<file path="src/rtl/step_debug_panel.sv">
// Processor step/observe panel: debounced step key or auto-run clock enable, step counter,
// channel select and 7-segment display. Optional macro BLANK_LEADING_ZEROS_EN blanks leading-zero digits.
module step_debug_panel #(
   parameter  int DATA_W          = 16,
   parameter  int NUM_CH          = 4,
   parameter  int NUM_DIGITS      = 4,
   parameter  int DEBOUNCE_CYCLES = 16,
   parameter  int AUTO_DIV        = 8,
   localparam int CH_SEL_W        = $clog2(NUM_CH)
) (
   input  logic                         Clock,
   input  logic                         Reset,
   input  logic                         KeyStep_n,
   input  logic                         KeySel_n,
   input  logic                         AutoRun,
   input  logic [NUM_CH*DATA_W-1:0]     ChData,
   output logic                         StepEn,
   output logic [15:0]                  StepCount,
   output logic [CH_SEL_W-1:0]          ChSel,
   output logic [NUM_DIGITS*7-1:0]      HexOut
);
   localparam int DB_W   = (DEBOUNCE_CYCLES > 1) ? $clog2(DEBOUNCE_CYCLES) : 1;
   localparam int DIV_W  = $clog2(AUTO_DIV);
   localparam int WIDE_W = (NUM_DIGITS * 4 > DATA_W) ? NUM_DIGITS * 4 : DATA_W;
   localparam logic [6:0] BLANK = 7'b1111111;
`ifdef BLANK_LEADING_ZEROS_EN
   localparam bit BLANK_LZ = 1'b1;
`else
   localparam bit BLANK_LZ = 1'b0;
`endif

   function automatic logic [6:0] glyph(input logic [3:0] nib);
      case (nib)
         4'h0: glyph = 7'b1000000;
         4'h1: glyph = 7'b1111001;
         4'h2: glyph = 7'b0100100;
         4'h3: glyph = 7'b0110000;
         4'h4: glyph = 7'b0011001;
         4'h5: glyph = 7'b0010010;
         4'h6: glyph = 7'b0000010;
         4'h7: glyph = 7'b1111000;
         4'h8: glyph = 7'b0000000;
         4'h9: glyph = 7'b0010000;
         4'hA: glyph = 7'b0001000;
         4'hB: glyph = 7'b0000011;
         4'hC: glyph = 7'b1000110;
         4'hD: glyph = 7'b0100001;
         4'hE: glyph = 7'b0000110;
         4'hF: glyph = 7'b0001110;
         default: glyph = BLANK;
      endcase
   endfunction

   // Index 0 is the step key, index 1 the select key.
   logic [1:0]            key_s1_q, key_s2_q, db_q, db_d, arm_q, arm_d, press_s, valid_q;
   logic [DB_W-1:0]       cnt_q [2];
   logic [DB_W-1:0]       cnt_d [2];
   logic                  auto_s1_q, auto_s2_q, auto_prev_q, auto_chg_s;
   logic [DIV_W-1:0]      div_q, div_d;
   logic                  step_q, step_d;
   logic [15:0]           count_q;
   logic [CH_SEL_W-1:0]   sel_q, sel_d;
   logic [DATA_W-1:0]     chan_s;
   logic [WIDE_W-1:0]     wide_s;
   logic [NUM_DIGITS*7-1:0] hex_q, hex_d;

   // A key is armed only after a genuine released sample, so a key held through reset is ignored.
   always_comb begin
      db_d    = db_q;
      arm_d   = arm_q;
      press_s = 2'b00;
      for (int k = 0; k < 2; k++) begin
         cnt_d[k] = cnt_q[k];
         arm_d[k] = arm_q[k] | (valid_q[1] & key_s2_q[k]);
         if (key_s2_q[k] != db_q[k]) begin
            if (cnt_q[k] == DB_W'(DEBOUNCE_CYCLES - 1)) begin
               db_d[k]    = ~db_q[k];
               cnt_d[k]   = '0;
               press_s[k] = db_q[k] & arm_q[k];
            end else begin
               cnt_d[k] = cnt_q[k] + DB_W'(1);
            end
         end else begin
            cnt_d[k] = '0;
         end
      end
   end

   assign auto_chg_s = (auto_s2_q != auto_prev_q);

   always_comb begin
      div_d  = div_q;
      step_d = 1'b0;
      if (auto_chg_s) begin
         div_d = '0;
      end else if (auto_s2_q) begin
         step_d = (div_q == DIV_W'(AUTO_DIV - 1));
         div_d  = step_d ? '0 : div_q + DIV_W'(1);
      end else begin
         div_d  = '0;
         step_d = press_s[0];
      end
   end

   always_comb begin
      sel_d = sel_q;
      if (press_s[1]) begin
         sel_d = (sel_q == CH_SEL_W'(NUM_CH - 1)) ? '0 : sel_q + CH_SEL_W'(1);
      end else begin
         sel_d = sel_q;
      end
   end

   // Digits past the channel width are blank; a partial top nibble is zero-extended.
   always_comb begin
      chan_s = ChData[0 +: DATA_W];
      for (int k = 0; k < NUM_CH; k++) begin
         chan_s = (sel_q == CH_SEL_W'(k)) ? ChData[k*DATA_W +: DATA_W] : chan_s;
      end
      wide_s = WIDE_W'(chan_s);
      hex_d  = {NUM_DIGITS{BLANK}};
      for (int i = 0; i < NUM_DIGITS; i++) begin
         if (i * 4 >= DATA_W) begin
            hex_d[i*7 +: 7] = BLANK;
         end else if (BLANK_LZ && (i != 0) && ((wide_s >> (4 * i)) == '0)) begin
            hex_d[i*7 +: 7] = BLANK;
         end else begin
            hex_d[i*7 +: 7] = glyph(wide_s[i*4 +: 4]);
         end
      end
   end

   always_ff @(posedge Clock) begin
      if (Reset) begin
         key_s1_q    <= 2'b11;
         key_s2_q    <= 2'b11;
         auto_s1_q   <= 1'b0;
         auto_s2_q   <= 1'b0;
         auto_prev_q <= 1'b0;
         valid_q     <= 2'b00;
         db_q        <= 2'b11;
         arm_q       <= 2'b00;
         cnt_q[0]    <= '0;
         cnt_q[1]    <= '0;
         div_q       <= '0;
         step_q      <= 1'b0;
         count_q     <= '0;
         sel_q       <= '0;
         hex_q       <= {NUM_DIGITS{BLANK}};
      end else begin
         key_s1_q    <= {KeySel_n, KeyStep_n};
         key_s2_q    <= key_s1_q;
         auto_s1_q   <= AutoRun;
         auto_s2_q   <= auto_s1_q;
         auto_prev_q <= auto_s2_q;
         valid_q     <= {valid_q[0], 1'b1};
         db_q        <= db_d;
         arm_q       <= arm_d;
         cnt_q       <= cnt_d;
         div_q       <= div_d;
         step_q      <= step_d;
         count_q     <= count_q + {15'd0, step_q};
         sel_q       <= sel_d;
         hex_q       <= hex_d;
      end
   end

   assign StepEn    = step_q;
   assign StepCount = count_q;
   assign ChSel     = sel_q;
   assign HexOut    = hex_q;
endmodule

</file>
<file path="config.mk">
export PLATFORM = ihp-sg13g2
export DESIGN_NAME = step_debug_panel
export DESIGN_NICKNAME = d
export VERILOG_FILES = /design/src/rtl/step_debug_panel.sv
export SDC_FILE = /design/constraint.sdc
export NUM_CORES = 1
export LEC_CHECK = 0
export ABC_AREA = 1
export BUFFER_PORTS_ARGS = -buffer_cell sg13g2_buf_1
export CORE_MARGIN = 20
export CORE_UTILIZATION = 58
export CTS_BUF_LIST = sg13g2_buf_8
export DETAILED_ROUTE_END_ITERATION = 8
export GPL_TIMING_DRIVEN = 1
export HOLD_SLACK_MARGIN = 0.1
export PLACE_DENSITY = 0.89
export RECOVER_POWER = 50
export SETUP_SLACK_MARGIN = 0.1
export SYNTH_ARGS = -nofsm -noshare
export SYNTH_HDL_FRONTEND = slang
export SYNTH_SLANG_ARGS = --single-unit
</file>
<file path="constraint.sdc">
create_clock -name Clock -period 4.3 [get_ports Clock]
set_input_delay 0.43 -clock Clock [delete_from_list [all_inputs] [get_ports Clock]]
set_output_delay 0.43 -clock Clock [all_outputs]
set_load 0.03 [all_outputs]
</file>
### Yosys cells after proc, flatten, opt, wreduce, memory -nomap -nowiden

Memories as Yosys holds them, arrays and structs flattened. A register that Yosys moved wholly into a read port is not among the register bits.
Cells that the tools add are included.

| operators by class | value |
|---|---|
| add/subtract/negate cells | 5 |
| multiply operators | 0 |
| div/mod/pow operators | 0 |
| $lt $le $gt $ge | 0 |
| equality and inequality tests | 9 |
| shift operators | 0 |
| muxes and demuxes | 10 |
| bitwise gates (word level) | 11 |
| reduce and logical (&&, ||, !) cells | 6 |

Operators with widths:

| kind | number |
|---|---|
| two-way mux 16 bit | 3 |
| adder 16 x 1 -> 16 bit | 1 |
| adder 4 x 1 -> 4 bit (second input constant) | 2 |
| == test 4 bit (second input constant) | 2 |
| two-way mux 1 bit | 6 |
| OR reduction 3 bit | 2 |
| inverter 1 bit | 5 |
| AND 1 bit | 4 |
| == test 2 bit (second input constant) | 2 |
| AND reduction 2 bit | 2 |
| OR reduction 4 bit | 1 |
| adder 3 x 1 -> 3 bit (second input constant) | 1 |
| == test 3 bit (second input constant) | 1 |
| inequality test 1 bit | 3 |
| adder 2 x 1 -> 2 bit (second input constant) | 1 |
| == test 2 x 1 -> 1 bit (second input constant) | 1 |
| two-way mux 2 bit | 1 |
| bitwise OR 1 bit | 2 |
| OR reduction 2 bit | 1 |

| word-level totals | value |
|---|---|
| register bits after elaboration | 43 |
| latch bits | 0 |
| bits in writable memories | 0 |
| memory bits (read-only) | 448 |
| bits of input ports | 69 |
| output and inout port bits | 47 |
| word-level logic and storage cells | 61 |
| memories kept | 4 |

Memories:

| name | words | width | read ports | clocked after Yosys merged registers in | wr ports | RTL line | text |
|---|---|---|---|---|---|---|---|
| (no name shown) | 16 | 7 | 1 | 1 | 0 | 33 | `case (nib)` |
| (no name shown) | 16 | 7 | 1 | 1 | 0 | 33 |  |
| (no name shown) | 16 | 7 | 1 | 1 | 0 | 33 |  |
| (no name shown) | 16 | 7 | 1 | 1 | 0 | 33 |  |

### Longest topological paths before layout

Gate-level depths: netlist of the first run.

| depth | value |
|---|---|
| word-level depth | 4 |
| gate-level depth with buffers | 12 |

### Least setup slack after synthesis of the first run

Ideal clock, no wire load.

| timing path | value |
|---|---|
| path kind | reg2reg |
| start | register count_q[0], in the netlist StepCount[0] |
| end | register count_q[15], in the netlist StepCount[15] |
| library setup time | 0.120 ns |
| arrival time | 1.367 ns |
| data required time | 4.180 ns |
| slack | 2.813 ns |
| stages on the path, launching flop included | 10 |
| path buffers | 0 |
| period minus slack after synthesis | 1.487 ns |
| cell sequence | dfrbpq_1 nand2_2 nor3_2 nand4_1 nor3_2 nand4_1 nor3_2 nand3_1 nand2b_2 nor2b_2 |

| between the ends | value |
|---|---|
| longest elaborated chain between the ends | 1 |

RTL lines:

| element | RTL line | text |
|---|---|---|
| from (decl) | 61 | `logic [15:0] count_q;` |
| from (signal assigned) | 162 | `count_q <= count_q + {15'd0, step_q};` |
| adder 16 x 1 -> 16 bit | 162 |  |

Every way passes these cells.
A chain may end at the register's enable or synchronous reset.

### Worst setup path after layout of the first run

Ends and elaborated chain as after synthesis.

==> impl_results.md, run 1 <==
* Outcome: complete, but fails checks
* Failing checks: fanout limit
* Total inserted antenna cells at 0
* Top Metal Used: Metal4
* Fmax at 568 MHz
* Chip height at around 150 µm
* Worst-Skew Late Latency at 220 ps
* Vias at 3592
* Post-CTS Hold Buffers at 0
* Crit-path max cell delay at 230 ps
* Max cap viols at 0
* WL Metal4 at 458 µm
* Clock Sinks at 71
* Maximum VDD drop at ~1800 µV
* Post-DRT Antenna Nets at 0
* Clock root buffer: buf_8
* Final setup fails at 0
* Critical Path AT at 1860 ps
* Slowest CP cell: nand4_1
* Leakage at 0.197 µW
* Setup crit end kind: register
* #FFs+latches synth at 71
* Synth area leaders: dfrbpq_1 53%, nor2_1 6.4%, o21ai_1 5.9%, inv_1 5.8%, nand2_1 5.7%
* Worst setup SP type: register
* Final Slew Violations at 0
* Placement Rows at 27
* Min Tclk post-route at 1760 ps
* Dpl ws at 2600 ps
* Power Density at ~180 nW/µm²
* CORE AREA at 10900 µm²
* Final Hold Vio Count at 0
* Register area share after synthesis at 0.526
* Routed length per instance at 21.4 µm
* # port buffers at 115
* Die area at 21600 µm²
* Slew HR at 0.860
* First drt pass iteration count at 4
* Metal3 WL at 6050 µm
* Worst path bufs/invs at 0
* Cell chain of the critical path: nand2_1 > nor3_1 > nand4_1 > nor3_2 > nand4_1 > nor3_2 > nand3_1 > nand2b_2 > nor2b_2
* Syn Inst Count at 446
* Post-synthesis cell area at 6620 µm²
* Initial Util at 0.609
* Gr usage total at 0.0897
* Number of remaining DRC errors at 0
* Hold WC Path Type: register to register
* Nets at approximately 700
* Critical path's top delay family: simple AND/OR/NAND/NOR gates
* Final period util at 0.409
* Avg Synthesized Cell Area at approximately 15 µm²
* Fin Clk Skew at around 4.3 ps
* Die X-Extent at 147 µm
* Post-synth top cells: 71 x dfrbpq_1, 71 x inv_1, 58 x nor2_1, 52 x nand2_1, 43 x o21ai_1
* # IOs at 116
* TritonCTS Buffers at 17
* Sum of routed wire segments on Metal2 at 7580 µm
* CP Class: register to register
* Final WL at 14100 µm
* Tapcell Cnt at 0
* Iteration-0 DRC Markers at 289
* Yosys warning count at 1
* Share of the synthesized area in the top cell type at 0.526
* Setup TNS at 0 ps
* DP HPWL at between 10000 and 15000 µm
* Post-synth top area cell: dfrbpq_1
* Synth Flop Type: dfrbpq_1
* Number of global-route vias before repair at 3414
* CTS tree: done
* First-pass GRT wire length at about 22000 µm
* Worst Path Max Fanout at 5
* Pin count of the biggest net entering global routing at 17
* Gpl congestion at 0.647
* Worst Path Required at 4400 ps
* Clk slew on worst S/H paths at 30 ps
* CTS Buffer Depth at 2
* P&R area growth vs syn at 26.7%
* Synth unique cells at 27
* Setup repair bufs after CTS at 0
* CTS resizes at 0
* Initial antenna violation count at 0
* Max-fanout violation count at 1
* Via density at between 5 and 6
* GRT overflow at 0
* Final WS setup at 2540 ps
* RSZ-0062 raised after global routing: no
* Share of cells above drive strength 1 at 0.0349
* Slew @ Worst Pin at 352 ps
* Htree depth at 4
==> registers in the layout, indices dropped and copies added (netlist names) <==
signal,cells
key_s1_q,2
cnt_q,8
key_s2_q,2
arm_q,2
auto_s1_q,1
db_q,2
StepCount,16
auto_s2_q,1
ChSel,2
valid_q,2
StepEn,1
div_q,3
HexOut,28
auto_prev_q,1
==> layout by cell type, fill, tap and decap left out, drive strengths merged <==
cell type,n
or2,1
nand4,6
a21oi,27
buf,153
nand2,55
nor3,22
a221oi,12
nor2,58
nand3,16
o21ai,43
tiehi,71
nand2b,7
a21o,2
dfrbpq,71
nand3b,3
nor2b,5
and2,2
xnor2,8
inv,80
nor4,1
a22oi,16
==> routing by layer <==
layer | vias up | track usage
Metal1 | 1875 | -
Metal5 | - | 0
Metal2 | 1577 | 0.237
Metal4 | 0 | 0
Metal3 | 140 | 0.135
==> path summary, 6_finish.rpt <==
kind                      from            end  slack [ps]  depth (start not counted)
hold / removal      valid_q[0]     valid_q[1]         260                          1
setup reg to reg  StepCount[0]  StepCount[15]        2540                          9
hold reg to reg     valid_q[0]     valid_q[1]         260                          1
setup / recovery  StepCount[0]  StepCount[15]        2540                          9
==> through the flow <==
step | total power, µW | util | instance area [µm²] | hold WS (ps) | cells
finish | 1500 | 0.771 | 8390 | 259 | 659
global route | 1550 | 0.771 | 8390 | 278 | 659
CTS | 1500 | 0.772 | 8400 | 259 | 659
detailed placement | 1030 | 0.731 | 7950 | 252 | 633
global placement | 1020 | 0.731 | 7950 | 249 | 633
floorplan | 987 | - | 7130 | 245 | 516
==> layout make-up <==
cell class	count	area, µm²
fill	505	2490
sequential	71	3480
multi-input combinational	284	2570
clock inverter	9	49.0
clock buffer	17	401
tie	71	515
inverter	71	386
timing repair buffer	136	987
==> kinds of logic (layout without fill, tap and decap cells) <==
group / count (synthesis) / count (layout) / synth area share
AO/OA/AOI/OAI: 100 / 100 / 0.152
flip-flops: 71 / 71 / 0.526
other: 1 / 71 / 0.00110
AND/OR/NAND/NOR: 176 / 176 / 0.220
XOR/XNOR: 8 / 8 / 0.0175
buffers and inverters: 90 / 233 / 0.0833
==> where the power goes <==
group	internal [µW]	switching, µW	total [µW]
Sequential	902	4.92	907
Combinational	36.6	79.2	116
Clock	293	183	477
Power figures use the tool's default switching activity.
==> run 2: changes to the inputs <==
CORE_UTILIZATION = 49   (was 58)
PLACE_DENSITY = 0.8   (was 0.89)
clock period = 1.4 ns   (was 4.3 ns; I/O delays follow)
==> impl_results.md, run 2 (same netlist as run 1, synthesis figures left out) <==
* Outcome: complete, but fails checks
* Failing checks: fanout limit, setup timing
* Hold WC Path Type: input port to register
* # port buffers at 115
* Reg2reg path depth at 17
* Chip height at 156 µm
* Slew @ Worst Pin at 319 ps
* Final Slew Violations at 0
* P&R area growth vs syn at 50.5%
* Crit-path max cell delay at between 150 and 200 ps
* TritonCTS Buffers at 17
* Via density at 5.35
* Clk slew on worst S/H paths at around 30 ps
* Total inserted antenna cells at 0
* Tapcell Cnt at 0
* CORE AREA at 13100 µm²
* Final period util at 1.11
* Slew HR at 0.873
* Nets at 828
* Final Hold Vio Count at 0
* Maximum VDD drop at 6000 µV
* Initial antenna violation count at 0
* Die area at 24400 µm²
* Max-fanout violation count at 1
* CP dominant cell by count: buf_1
* Number of remaining DRC errors at 0
* Seq. cell area at 3490 µm²
* Pin count of the biggest net entering global routing at 17
* Footprint of the multi-input gates at 2890 µm²
* Final WL at between 15000 and 20000 µm
* Routed length per instance at about 22 µm
* Fin Clk Skew at 11.2 ps
* Fmax at 642 MHz
* Placement Rows at 30
* Number of global-route vias before repair at 3756
* Share of cells above drive strength 1 at 0.220
* Vias at 4128
* Clock root buffer: buf_8
* Gpl congestion at about 0.64
* # IOs at 116
* R2r startpoint: StepCount[0]
* Number of fill cells at 559
* Worst Path Max Fanout at 2
* Initial Util at 0.505
* Setup TNS at -329 ps
* Commonest cells after routing, fill and taps aside: 197 x buf_1, 71 x tiehi, 65 x dfrbpq_1
* Setup crit end kind: register
* Leakage at 0.270 µW
* CP Class: register to register
* Most common cell after layout, fill and taps aside: buf_1
* CTS tree: done
* Post-DRT Antenna Nets at 0
* CTS Buffer Depth at 2
* Worst-Skew Late Latency at 230 ps
* Gr usage total at 0.0860
* Max reg flops at 28
* Max cap viols at 0
* Cell chain of the critical path: nand2_2 > buf_1 > buf_1 > buf_1 > buf_1 > buf_2 > buf_2 > buf_1 > buf_1 > buf_1 > buf_1 > buf_1 > buf_2 > buf_8 > nor2_2 > nor2_2 > nor3_2
* Worst Setup SP: StepCount[0]
* Min Tclk post-route at 1560 ps
* Iteration-0 DRC Markers at 248
* Slowest CP cell: dfrbpq_2
* Worst hold path depth at 2
* DP HPWL at 11600 µm
* Power Density at 473 nW/µm²
* First-pass GRT wire length at approximately 23000 µm
* Critical Path AT at 1660 ps
* GRT overflow at 0
* Die X-Extent at 156 µm
* Final WS setup at -159 ps
* Clock Sinks at 71
* Dpl cells at about 660
* Fin cells at 772
* RSZ-0062 raised after global routing: yes
* Htree depth at 4
* Hold Crit Start: Reset
* Hold Worst Slack at around 210 ps
* Final setup fails at 3
* Worst Path Required at 1500 ps
* First drt pass iteration count at 4
* Worst setup SP type: register
-- run 2: changes by cell type in the layout (fill, tap and decap cells not counted), moves of 7 or more --
cell     delta
buf_1      +61
nor2_1     -28
nor2_2     +28
buf_2      +27
nand2_1    -23
nand2_2    +23
inv_1      -20
inv_2      +19
buf_8      +11
nor3_1     -11
nor3_2     +11
a21oi_1     -7
a21oi_2     +7
-- run 2: final timing paths --
path	end	slack [ps]
worst min-delay path	StepCount[2]	210
worst min register to register	valid_q[1]	260
worst max-delay path	StepCount[2]	-160
worst max register to register	StepCount[2]	-160
-- run 2: where the power goes --
group / switching [µW] / internal, µW
clock: 578 / 914
combinational: 280 / 155
sequential: 14.6 / 2770
total: 872 / 3840
-- run 2: metrics by stage --
| stage | power, µW | util | worst slack [ps] | cell area, µm² |
|---|---|---|---|---|
| 6_report | 4710 | 0.759 | -159 | 9960 |
| 2_1_floorplan | 3040 | - | -46.8 | 7250 |
| 4_1_cts | 4700 | 0.695 | 61.8 | 9110 |
| 3_3_place_gp | 3170 | 0.630 | 43.2 | 8270 |
| 5_1_grt | 4880 | 0.759 | -183 | 9960 |
| 3_5_place_dp | 3180 | 0.630 | -12.4 | 8270 |
-- run 2: layout make-up --
class                      instances  area share
sequential                        71       0.350
inverter                          71      0.0468
clock inverter                    15     0.00820
timing repair buffer             243       0.213
clock buffer                      17      0.0403
multi-input combinational        284       0.290
tie                               71      0.0517
-- run 2: repair_timing --
item,CTS,global route
pin swaps,11,49
setup endpoints to repair,28,41
hold buffers,3,0
endpoints found under the hold margin,3,0
cloned,0,0
setup buffers,37,43
gates resized for setup,13,109
-- run 2: critical path: cells and delay by family (launching register included) --
family / cells / cell delay, ps
and+or+nand+nor: 4 / 320
buffers and inverters: 13 / 930
DFF: 1 / 190
-- run 2: routing by layer --
metal | wire length, µm | GRT usage
Metal2 | 8780 | 0.226
Metal3 | 6970 | 0.129
Metal4 | 1050 | 0.000762
Metal5 | 41 | 0
==> run 3: changes to the inputs <==
PLACE_DENSITY = 0.87   (was 0.8)
==> impl_results.md, run 3 (same netlist as run 1, synthesis figures left out) <==
* Outcome: complete, but fails checks
* Failing checks: fanout limit, setup timing
* Stages on the worst setup path at 12
* Clock power share at 0.318
* CORE AREA at 13100 µm²
* Clock root buffer: buf_8
* First-pass GRT wire length at 23800 µm
* Slew HR at 0.894
* Worst Path Max Fanout at 5
* TritonCTS Buffers at 17
* Iteration-0 DRC Markers at between 200 and 300
* Reg2Reg Setup Slack at -60 ps
* Total inserted antenna cells at 0
* P&R area growth vs syn at 43.1%
* Max reg flops at 28
* Gr usage total at 0.0873
* Final WL at 16500 µm
* Critical path's top delay family: simple AND/OR/NAND/NOR gates
* Slowest CP cell: dfrbpq_2
* Slew @ Worst Pin at 266 ps
* Nets at 795
* Final period util at 1.04
* Min Tclk post-route at 1460 ps
* Worst path bufs/invs at 3
* Max-fanout violation count at 1
* Power Density at 500 nW/µm²
* Placement Rows at 30
* Switch share at 0.188
* Hold Worst Slack at 167 ps
* Cell chain of the critical path: nor2b_2 > buf_8 > a22oi_1 > nand3_1 > o21ai_1 > buf_2 > nor2_2 > nor2_2 > inv_2 > a21oi_2 > o21ai_1 > nand2_1
* Critical Path AT at 1560 ps
* Htree depth at 4
* Fmax at around 700 MHz
* GRT overflow at 0
* Fin Clk Skew at 6.37 ps
* Switch Pwr at 892 µW
* Internal at a little under 4000 µW
* Via density at around 5.3
* Clk slew on worst S/H paths at ~30 ps
* # port buffers at 115
* Worst Path Required at around 1500 ps
* Crit-path max cell delay at 200 ps
* Pin count of the biggest net entering global routing at 17
* Leakage at 0.297 µW
* Worst setup SP type: register
* CP Class: register to register
* Hold WC Path Type: input port to register
* Commonest cells after routing, fill and taps aside: 167 x buf_1, 71 x tiehi, 67 x inv_1
* CTS tree: done
* Post-DRT Antenna Nets at 0
* Worst hold path depth at 3
* Chip height at 156 µm
* Die area at 24400 µm²
* Initial Util at 0.505
* Routed length per instance at 22.3 µm
* Gpl congestion at 0.636
* Dpl ws at -50.4 ps
* Reg2reg path depth at 12
* Final Hold Vio Count at 0
* Share of cells above drive strength 1 at 0.189
* Setup crit end kind: register
* Flop pwr share at 0.588
* Initial antenna violation count at 0
* Most common cell after layout, fill and taps aside: buf_1
* Max cap viols at 0
* DP HPWL at between 10000 and 15000 µm
* Tapcell Cnt at 0
* First drt pass iteration count at 4
* RSZ-0062 raised after global routing: yes
* Worst-Skew Late Latency at 230 ps
* Combinational power share at 0.094
* Final Slew Violations at 0
* Clock Sinks at 71
* # IOs at 116
* Maximum VDD drop at about 7000 µV
* CTS Buffer Depth at 2
* Final setup fails at 6
* Vias at between 3000 and 4000
* Final WS setup at -59.6 ps
* Number of global-route vias before repair at 3639
* Number of remaining DRC errors at 0
* Die X-Extent at 156 µm
-- run 3: cell types whose count changed in the layout (fill, tap and decap cells not counted), moves of 6 or more --
cell,delta
inv_1,+7
nor2_2,-6
buf_1,-30
nor3_1,+7
nor3_2,-7
nor2_1,+6
-- run 3: final timing paths --
kind,start,end
worst max register to register,ChSel[1],HexOut[15]
worst min-delay path,Reset,db_q[0]
worst max-delay path,ChSel[1],HexOut[15]
worst min register to register,auto_s1_q,auto_s2_q
-- run 3: metrics by stage --
stage | util | instances | instance area, µm² | total power [µW] | TNS (ps)
after CTS | 0.692 | 721 | 9080 | 4710 | 0
after floorplan | - | 516 | 7250 | 3040 | -99.3
after global placement | 0.632 | 661 | 8300 | 3170 | 0
after global routing | 0.722 | 739 | 9470 | 4910 | -1710
after detailed placement | 0.632 | 661 | 8300 | 3180 | -74.6
final | 0.722 | 739 | 9470 | 4740 | -130
-- run 3: layout make-up --
type                            count  area [µm²]
Fill cell                         579        3650
Clock buffer                       17         401
Sequential cell                    71        3490
Inverter                           71         428
Clock inverter                     15        81.6
Multi-Input combinational cell    284        2790
Timing Repair Buffer              210        1770
Tie cell                           71         515
-- run 3: power groups by stage --
| stage | Combinational [µW] | Sequential [µW] | Clock [µW] |
|---|---|---|---|
| after detailed placement | 377 | 2810 | 0 |
| after CTS | 401 | 2780 | 1530 |
| after floorplan | 179 | 2870 | 0 |
| final | 447 | 2780 | 1510 |
| after global placement | 361 | 2800 | 0 |
| after global routing | 486 | 2790 | 1630 |
-- run 3: metal layers --
| metal | track usage | wire, µm |
|---|---|---|
| Metal2 | 0.236 | 8880 |
| Metal5 | 0 | 1 |
| Metal4 | 0.00476 | 1220 |
| Metal3 | 0.123 | 6380 |
-- run 3: tightest hold or removal path, delay by kind of cell --
family	cells	cell delay, ps
AOI/OAI and AO/OA	2	110
buffers and inverters	1	110
-- run 3: what timing repair did --
action                                  CTS  global route
setup buffers                            25            18
pin swaps                                14            33
hold endpoints to repair                  3             0
endpoints found under the setup margin   29            34
hold buffers                              3             0
gates resized for setup                  23            60
